File: config.mk
export PLATFORM = asap7
export DESIGN_NAME = tone_player
export DESIGN_NICKNAME = d
export VERILOG_FILES = /design/src/rtl/tone_pkg.sv /design/src/rtl/tone_divider.sv /design/src/rtl/tone_player.sv
export SDC_FILE = /design/constraint.sdc
export NUM_CORES = 1
export LEC_CHECK = 0
export BUFFER_PORTS_ARGS = -buffer_cell BUFx2_ASAP7_75t_R
export CORE_ASPECT_RATIO = 0.6
export CORE_UTILIZATION = 63
export CORNER = BC
export DETAILED_ROUTE_END_ITERATION = 16
export HOLD_SLACK_MARGIN = 6.0
export PLACE_DENSITY = 0.9
export SLEW_MARGIN = 20
export SYNTH_ARGS = -nofsm -noshare
export SYNTH_HDL_FRONTEND = slang
export SYNTH_SLANG_ARGS = --single-unit
export TNS_END_PERCENT = 50
File: constraint.sdc
# times in ps, capacitances in fF
create_clock -name iCLK -period 495 [get_ports iCLK]
set_clock_uncertainty 10 [all_clocks]
set_input_delay 49.5 -clock iCLK [delete_from_list [all_inputs] [get_ports iCLK]]
set_output_delay 49.5 -clock iCLK [all_outputs]
set_load 2 [all_outputs]
File: src/rtl/tone_pkg.sv
// Shared types and defaults for the tone sequencer.
package tone_pkg;

    typedef enum logic [1:0] {
        IDLE = 2'd0,
        PLAY = 2'd1,
        DONE = 2'd2
    } state_e;

    localparam int CLK_HZ_DEF = 50_000_000;
    localparam int DEPTH_DEF  = 16;
    localparam int DIV_W_DEF  = 20;
    localparam int DUR_W_DEF  = 24;

    // Half-period divider for a tone frequency, for whoever loads the table.
    function automatic int unsigned hz_to_div(input int unsigned clk_hz,
                                              input int unsigned tone_hz);
        return (tone_hz == 0) ? 0 : clk_hz / (2 * tone_hz);
    endfunction

endpackage

File: src/rtl/tone_divider.sv
// Square-wave generator: toggles every div cycles, first half low after clear.
module tone_divider #(
    parameter int DIV_W = 20
) (
    input  logic             clk,
    input  logic             rst_n,
    input  logic             clear,
    input  logic             en,
    input  logic [DIV_W-1:0] div,
    output logic             wave
);

    logic [DIV_W-1:0] cnt_q, cnt_d;
    logic             wave_q, wave_d;

    // Next count/wave: clear wins, div=0 is a rest, wrap at div-1 and toggle.
    always_comb begin
        cnt_d  = cnt_q;
        wave_d = wave_q;
        if (clear) begin
            cnt_d  = '0;
            wave_d = 1'b0;
        end else if (en) begin
            if (div == '0) begin
                cnt_d  = '0;
                wave_d = 1'b0;
            end else if (cnt_q == div - DIV_W'(1)) begin
                cnt_d  = '0;
                wave_d = ~wave_q;
            end else begin
                cnt_d = cnt_q + DIV_W'(1);
            end
        end
    end

    // Divider state registers.
    always_ff @(posedge clk or negedge rst_n) begin
        if (!rst_n) begin
            cnt_q  <= '0;
            wave_q <= 1'b0;
        end else begin
            cnt_q  <= cnt_d;
            wave_q <= wave_d;
        end
    end

    assign wave = wave_q;

endmodule

File: src/rtl/tone_player.sv
// Multi-note tone sequencer: plays a writable table of {half-period, duration}
// entries back to back on a start pulse, with optional looping and abort.
module tone_player
    import tone_pkg::*;
#(
    parameter int CLK_HZ = 50_000_000,
    parameter int DEPTH  = 16,
    parameter int ADDR_W = $clog2(DEPTH),
    parameter int DIV_W  = 20,
    parameter int DUR_W  = 24
) (
    input  logic              iCLK,
    input  logic              iRST_N,
    input  logic              iSTART,
    input  logic              iSTOP,
    input  logic              iLOOP,
    input  logic              iWR_EN,
    input  logic [ADDR_W-1:0] iWR_ADDR,
    input  logic [DIV_W-1:0]  iWR_DIV,
    input  logic [DUR_W-1:0]  iWR_DUR,
    output logic              oSOUND,
    output logic              oBUSY,
    output logic              oNOTE_STB,
    output logic [ADDR_W-1:0] oNOTE_IDX,
    output logic              oDONE
);

    if (DEPTH < 2 || (DEPTH & (DEPTH - 1)) != 0 || CLK_HZ <= 0) begin : g_bad_param
        $error("tone_player: DEPTH must be a power of two >= 2 and CLK_HZ positive");
    end

    typedef struct packed {
        logic [DIV_W-1:0] div;
        logic [DUR_W-1:0] dur;
    } note_t;

    note_t             tbl_q [DEPTH];

    state_e            state_q, state_d;
    logic              busy_q, busy_d;
    logic              stb_q, stb_d;
    logic              done_q, done_d;
    logic [ADDR_W-1:0] idx_q, idx_d;
    note_t             cur_q, cur_d;
    logic [DUR_W-1:0]  dur_cnt_q, dur_cnt_d;

    logic              tone_clr;
    logic              load_note;
    logic [ADDR_W-1:0] load_idx;
    logic [ADDR_W-1:0] nxt_idx;
    logic              dur_last;
    logic              last_entry;
    note_t             first_n, next_n;

    // Note storage: no reset, writes accepted in every state.
    always_ff @(posedge iCLK) begin
        if (iWR_EN) tbl_q[iWR_ADDR] <= '{div: iWR_DIV, dur: iWR_DUR};
    end

    assign nxt_idx    = idx_q + ADDR_W'(1);
    assign first_n    = tbl_q[0];
    assign next_n     = tbl_q[nxt_idx];
    assign last_entry = (idx_q == ADDR_W'(DEPTH - 1));
    assign dur_last   = (dur_cnt_q == cur_q.dur - DUR_W'(1));

    // Sequencer next state: continue note, advance, loop, finish or abort.
    always_comb begin
        state_d   = state_q;
        busy_d    = 1'b0;
        stb_d     = 1'b0;
        done_d    = 1'b0;
        idx_d     = idx_q;
        cur_d     = cur_q;
        dur_cnt_d = dur_cnt_q;
        tone_clr  = 1'b1;
        load_note = 1'b0;
        load_idx  = '0;
        unique case (state_q)
            IDLE: begin
                if (iSTART && !iSTOP) begin
                    if (first_n.dur == '0) begin
                        state_d = DONE;
                        done_d  = 1'b1;
                    end else begin
                        load_note = 1'b1;
                    end
                end
            end
            PLAY: begin
                if (iSTOP) begin
                    state_d = IDLE;
                end else if (!dur_last) begin
                    busy_d    = 1'b1;
                    dur_cnt_d = dur_cnt_q + DUR_W'(1);
                    tone_clr  = 1'b0;
                end else if (!last_entry && next_n.dur != '0) begin
                    load_note = 1'b1;
                    load_idx  = nxt_idx;
                end else if (iLOOP && first_n.dur != '0) begin
                    // Loop restart; an entry 0 emptied mid-play ends the run instead.
                    load_note = 1'b1;
                end else begin
                    state_d = DONE;
                    done_d  = 1'b1;
                end
            end
            DONE: state_d = IDLE;
            default: state_d = IDLE;
        endcase
        // Snapshot the entry so later writes cannot disturb the playing note.
        if (load_note) begin
            state_d   = PLAY;
            busy_d    = 1'b1;
            stb_d     = 1'b1;
            idx_d     = load_idx;
            cur_d     = tbl_q[load_idx];
            dur_cnt_d = '0;
        end
    end

    // Sequencer state and registered outputs.
    always_ff @(posedge iCLK or negedge iRST_N) begin
        if (!iRST_N) begin
            state_q   <= IDLE;
            busy_q    <= 1'b0;
            stb_q     <= 1'b0;
            done_q    <= 1'b0;
            idx_q     <= '0;
            cur_q     <= '0;
            dur_cnt_q <= '0;
        end else begin
            state_q   <= state_d;
            busy_q    <= busy_d;
            stb_q     <= stb_d;
            done_q    <= done_d;
            idx_q     <= idx_d;
            cur_q     <= cur_d;
            dur_cnt_q <= dur_cnt_d;
        end
    end

    tone_divider #(.DIV_W(DIV_W)) u_div (
        .clk   (iCLK),
        .rst_n (iRST_N),
        .clear (tone_clr),
        .en    (state_q == PLAY),
        .div   (cur_q.div),
        .wave  (oSOUND)
    );

    assign oBUSY     = busy_q;
    assign oNOTE_STB = stb_q;
    assign oNOTE_IDX = idx_q;
    assign oDONE     = done_q;

endmodule

# == After elaboration in Yosys (flattened, before gate mapping) ==
# Memories as Yosys holds them, arrays and structs flattened. A register that Yosys moved wholly into a read port is not among the register bits.
# Index checks and enable logic that the tools add are counted.
# totals
reg_bits,54
ram_bits,704
inputBits,54
output_inout_bits,8
wordCells,91
mem_count,1
# op_classes
n_addsub,5
n_eq_ne,11
muxes,48
n_bitwise,1
reduce_logical,17
# memory_table
memory,depth,width,rd,rd_clocked_by_memory_dff,write_ports,line_no,rtl
tbl_q,16,44,3,1,1,tone_player.sv:37,note_t tbl_q [DEPTH];
# op_table
op,count
2-to-1 mux 24 bit,4
2-to-1 mux 20 bit,4
nonzero test 24 bit,2
2-to-1 mux 1 bit,26
adder 24 x 1 -> 24 bit (second input constant),1
equality test 24 bit,1
zero test 24 bit,1
subtractor 24 x 1 -> 24 bit (second input constant),1
adder 20 x 1 -> 20 bit (second input constant),1
equality test 20 bit,1
zero test 20 bit,1
subtractor 20 x 1 -> 20 bit (second input constant),1
2-to-1 mux 4 bit,4
2-to-1 mux 2 bit,7
!= test 4 bit (second input constant),3
!= test 3 bit (second input constant),2
AND reduction 5 bit,1
adder 4 x 1 -> 4 bit (second input constant),1
equality test 4 bit (second input constant),1
one-hot mux 1 bit (2 select lines),2
one-hot mux 2 bit (2 select lines),1
nonzero test 2 bit,2
logical AND 1 bit,3
zero test 1 bit,3
8 further kinds,8

# == Longest topological paths before layout ==
# An unclocked memory read counts as a cell.
# depth
ltp_word,10
ltp_mapped,17
ltp_nobuf,12

# == Cells and area by module ==
# A second synthesis with hierarchy kept.
# unflattened
cells_unflattened,4362
hier_area_um2,584.264
# modules_own_cells
mod,instances,cells_per_inst,area_each_um2,seq_area_each_um2
tone_player,1,4188,559.187,234.476
tone_divider,1,174,25.078,7.961

# == Worst setup path before layout ==
# Ideal clock, no wire load.
# synth_timing
path_kind,register to register
from,register cur_q[8] (netlist name)
to,register cur_q[34] (netlist name)
t_arrival_ps,386.8
required_ps,470.5
setup_slack_ps,83.6
stages_incl_launch_ff,15
period_less_slack_ps,411.4
path_cell_list,DFFASRHQNx1 -> AND5x1 -> AND4x1 -> XNOR2x2 -> OR4x1 -> OR4x1 -> OR4x1 -> OR5x1 -> BUFx4f -> BUFx12f -> BUFx3 -> OA222x2 -> OAI21x1 -> AND3x1 -> OR3x2
# synth_via
elab_chain_len,5
# synth_rtl
item,line_no,rtl
subtractor 24 x 1 -> 24 bit *,tone_player.sv:64,assign dur_last = (dur_cnt_q == cur_q.dur - DUR_W'(1));
equality test 24 bit *,tone_player.sv:64,
2-to-1 mux 1 bit or 2-to-1 mux 4 bit (tied branches),tone_player.sv:92,end else if (!dur_last) begin
2-to-1 mux 1 bit or 2-to-1 mux 4 bit (tied branches),tone_player.sv:90,if (iSTOP) begin
one-hot mux 1 bit (2 select lines) or 2-to-1 mux 4 bit (tied branches),tone_player.sv:78,unique case (state_q)
# Every way passes the cells marked *; elsewhere a longest branch is shown, timed or not.
# A chain may end at the register's enable or synchronous reset.

# == Final worst setup path ==
# layout_timing
from,"register idx_q[1], in the netlist oNOTE_IDX[1]"
to,register cur_q[41] (netlist name)
# layout_via
elab_chain_len,8
# layout_rtl
item,line_no,rtl
from (decl),tone_player.sv:43,"logic [ADDR_W-1:0] idx_q, idx_d;"
from (signal assigned),tone_player.sv:136,idx_q <= idx_d;
adder 4 x 1 -> 4 bit,tone_player.sv:60,assign nxt_idx = idx_q + ADDR_W'(1);
memory (16 x 44 bit),-,
nonzero test 24 bit,tone_player.sv:96,end else if (!last_entry && next_n.dur != '0) begin
logical AND 1 bit,tone_player.sv:96,
2-to-1 mux 1 bit or 2-to-1 mux 4 bit (tied branches),tone_player.sv:96,
2-to-1 mux 1 bit or 2-to-1 mux 4 bit (tied branches),tone_player.sv:92,
2-to-1 mux 1 bit or 2-to-1 mux 4 bit (tied branches),tone_player.sv:90,
one-hot mux 1 bit (2 select lines) or 2-to-1 mux 4 bit (tied branches),tone_player.sv:78,
# Parallel ways exist; a longest one is shown, timed or not.

==> summary.txt <==
Pwr
  – Worst VDD drop: 4.192 mV
  – Reg power frac: 52.8%
  – Sw Pwr: between 2 and 2.5 mW
  – Leak pwr: between 300 and 400 nW
  – Switching share of power: around 30%
  – Combinational share of power: a little under a quarter
  – P_int: 5.200 mW
  – Power, Total: approximately 7.4 mW
  – PD cells: 12170 nW/um2
  – Clock share of power: between 20% and 30%

GRT
  – Congestion Overflow GR: 0
  – Largest net degree at the start of global routing: about 90
  – Vias in the first global route: around 37000
  – First-pass GRT wire length: between 20000 and 25000 um
  – Total GRT Usage: around 17%

Final layout
  – Share of layout cells above drive strength 1: 18.60%
  – Final Cell Area: around 610 um2
  – Commonest non-fill, non-tap cell in the layout: NOR2x1
  – Most frequent cells in the layout: NOR2x1 (859), AO21x1 (833), DFFHQNx1 (704)
  – Final nets: 4552
  – Antenna diodes: 0
  – Area Overhead vs Synth: 3.455%

Placed design
  – Area after DPL: between 500 and 600 um2
  – Final HPWL DP: 10590 um
  – Routability cong.: 0.6760
  – Port bufs: a little over 60

Drt
  – Routed vias/inst: between 9 and 10
  – WL per Instance: roughly 3.3 um
  – First DRT Iteration DRCs: 1655
  – Vias: around 44000
  – Detailed Routing Iterations Pass 1: 7
  – Residual DRC: 0
  – Post-Route WL: approximately 15000 um
  – Antenna Nets Post-Route: 0

Worst setup path
  – Worst EP arrival: approximately 560 ps
  – Reg2reg start: oNOTE_IDX[1]$_DFFE_PN0P_
  – Max stage delay on crit path: about 57 ps
  – R2R depth: 15
  – Max stage delay cell, worst path: DFFASRHQNx1
  – CP cell instances: BUFx6f, INVx3, BUFx6f, AND5x1, OR3x1, AND4x1, AOI22x1, OR3x1, BUFx6f, AND4x1, BUFx3, OA21x2, OR4x1, AND3x1, OR3x2
  – CP Capture Type: flip-flop
  – Type of origin of the critical path: flip-flop
  – Setup slack, reg-to-reg: -5 ps
  – Critical path class: reg -> reg
  – CP max FO: 49
  – CP Data Required Time: ~550 ps
  – Reg2reg end: cur_q[41]$_DFFE_PN0P_
  – Top Family by Delay on Critical Path: simple AND/OR/NAND/NOR gates
  – CP most frequent cell: BUFx6f
  – WP buf/inv: 5

Run status
  – Status: complete, but fails checks
  – Violated checks: setup timing

Clock network
  – Clock slew at reported path FFs: just under 20 ps
  – Cts bufs inserted: 38
  – Clk sinks: between 800 and 900
  – CTS tree: done
  – CTS Root Cell: BUFx8
  – Worst-Skew Late Latency: slightly above 80 ps
  – Clock tree buffer depth: 3
  – H-tree depth: 2

Synthesis
  – Post-synthesis register bit count: 802
  – Post-synth ARST share: about an eighth
  – Syn Area/Cell: around 0.13 um2
  – Post-Synthesis Cells: 4494
  – Yosys warnings: 1
  – Unique masters post-synth: 46
  – Sequential-to-total area share from yosys stat: between 40% and 50%
  – Main synth FF type: DFFHQNx1
  – Synthesized area: just under 600 um2

Timing
  – Final Max Slew Viols: 0
  – Final setup fails: 8
  – Peak Freq: 2000 MHz
  – Tmin final: around 500 ps
  – Final Hold Violating Endpoints: 0
  – RSZ-0062 raised after global routing: false
  – Final worst-path setup slack: -4.890 ps
  – Final period util: 101.0%
  – Worst rel slew slack: between 20% and 30%
  – Measured slew at the worst slew-check pin: 239.3 ps

Floorplanning
  – Core Rows: 87
  – I/O pins: a little over 60
  – Die Width: 41.48 um
  – Die height: about 26 um
  – Initial cell density of the core: between 60 and 70%
  – Core area: just over 900 um2
  – Die area: roughly 1100 um2

Hold path
  – Worst Hold Path EP: tbl_q[14][13]$_DFFE_PP_
  – Hold Startpoint: iWR_DUR[13]
  – Hold WC Path Type: in -> reg
  – WHS Path Cells: 3

Job
  – MaxCap Viol Count: 0
-- per-stage QoR --
| stage | TNS, ps | util [%] | cells | worst slack (ps) | hold WS, ps |
|---|---|---|---|---|---|
| 3_3_place_gp | 0 | 63.25 | 4584 | 24.16 | 37.48 |
| 5_1_grt | 0 | 65.82 | 4744 | 0.2550 | 7.395 |
| 2_1_floorplan | 0 | - | 4591 | 83.65 | 22.60 |
| 6_report | -18.35 | 65.82 | 4744 | -4.890 | 8.210 |
| 3_5_place_dp | 0 | 63.25 | 4584 | 16.99 | 37.15 |
| 4_1_cts | 0 | 65.73 | 4737 | 12.52 | 6.153 |
-- power groups by stage --
stage          combinational (mW)  clock (mW)  sequential [mW]
2_1_floorplan                1.57           0             3.86
3_3_place_gp                 1.68           0             3.97
3_5_place_dp                 1.71           0             3.97
4_1_cts                      1.74        1.71             3.90
5_1_grt                      1.83        1.77             3.94
6_report                     1.77        1.73             3.92
-- Yosys cell counts, types with 7 or more instances --
cell	instances	area share, %
BUFx3	29	0.43
BUFx6f	13	0.32
OA31x2	20	0.74
OR3x2	39	0.68
BUFx4f	7	0.14
AO31x2	7	0.28
AND5x1	78	1.5
OR5x1	37	0.73
NAND2x1	155	2.3
AOI21x1	52	1.0
OA222x2	63	1.9
AO21x1	833	12
OA22x2	9	0.22
OAI21x1	96	1.9
AND4x1	95	1.6
OA221x2	19	0.75
DFFHQNx1	704	35
AO32x1	12	0.24
AND3x1	186	2.8
OR4x1	67	1.2
NOR2x1	859	13
OA21x2	60	1.0
BUFx2	349	4.3
AND2x2	52	0.77
DFFASRHQNx1	98	6.3
NOR3x1	8	0.22
OA211x2	107	2.1
OR2x2	29	0.43
OR3x1	113	1.7
XNOR2x2	51	1.4
XOR2x2	29	0.79
INVx1	187	1.4
-- logic make-up after synthesis --
| kind of cell | count (synthesis) | synth area share [%] |
|---|---|---|
| fa+ha+maj | 1 | 0.02227 |
| buf+inv | 589 | 6.741 |
| xor+xnor | 80 | 2.178 |
| other cells | 1 | 0.007424 |
| compound gates | 1298 | 23.08 |
| flops | 802 | 41.15 |
| simple gates | 1723 | 26.82 |
-- worst min-delay path: cells and delay by family --
kind	cells	cell delay, ps
compound gates	1	24
buf+inv	2	35
-- registers in the layout, indices dropped and copies added, names as in the netlist --
signal	cells
oNOTE_STB	1
state_q	2
u_div.cnt_q	20
oNOTE_IDX	4
cur_q	44
tbl_q	704
oBUSY	1
u_div.wave	1
dur_cnt_q	24
oDONE	1
-- metal layers --
metal	up-vias	wire, um	global-route usage, %	part of all wire, %
M3	5092	6264	27.93	40
M5	58	328	2.155	2.1
M4	442	3885	11.28	25
M6	0	56	0.01754	0.36
M7	-	0	0.005201	0
M1	15580	-	-	-
M2	23110	4932	42.06	32
-- worst max path at each step --
stage                             startpoint                    end  slack [ps]  cells past startpoint
floorplan               cur_q[8]$_DFFE_PN0P_  cur_q[34]$_DFFE_PN0P_          84                     14
global placement        cur_q[1]$_DFFE_PN0P_  cur_q[40]$_DFFE_PN0P_          24                     13
detailed placement      cur_q[1]$_DFFE_PN0P_  cur_q[40]$_DFFE_PN0P_          17                     13
CTS                     cur_q[1]$_DFFE_PN0P_  cur_q[40]$_DFFE_PN0P_          13                     13
global route        oNOTE_IDX[1]$_DFFE_PN0P_  cur_q[29]$_DFFE_PN0P_         0.3                     15
finish              oNOTE_IDX[1]$_DFFE_PN0P_  cur_q[41]$_DFFE_PN0P_          -5                     15
-- cell type report --
type / instances / area, um2
Clock buffer: 58 / 14.77
Clock inverter: 10 / 1.983
Fill cell: 4319 / 316.5
Inverter: 188 / 8.252
Multi-Input combinational cell: 3102 / 307.3
Sequential cell: 802 / 242.4
Tap cell: 218 / 6.357
Tie cell: 98 / 4.287
Timing Repair Buffer: 268 / 24.12
-- timing repair --
item,in CTS,in global routing
hold endpoints to repair,670,18
hold buffers,85,4
endpoints found under the setup margin,0,23
setup buffers,0,2
resized for setup,0,2
No activity file was read; power rests on OpenSTA's default activity.
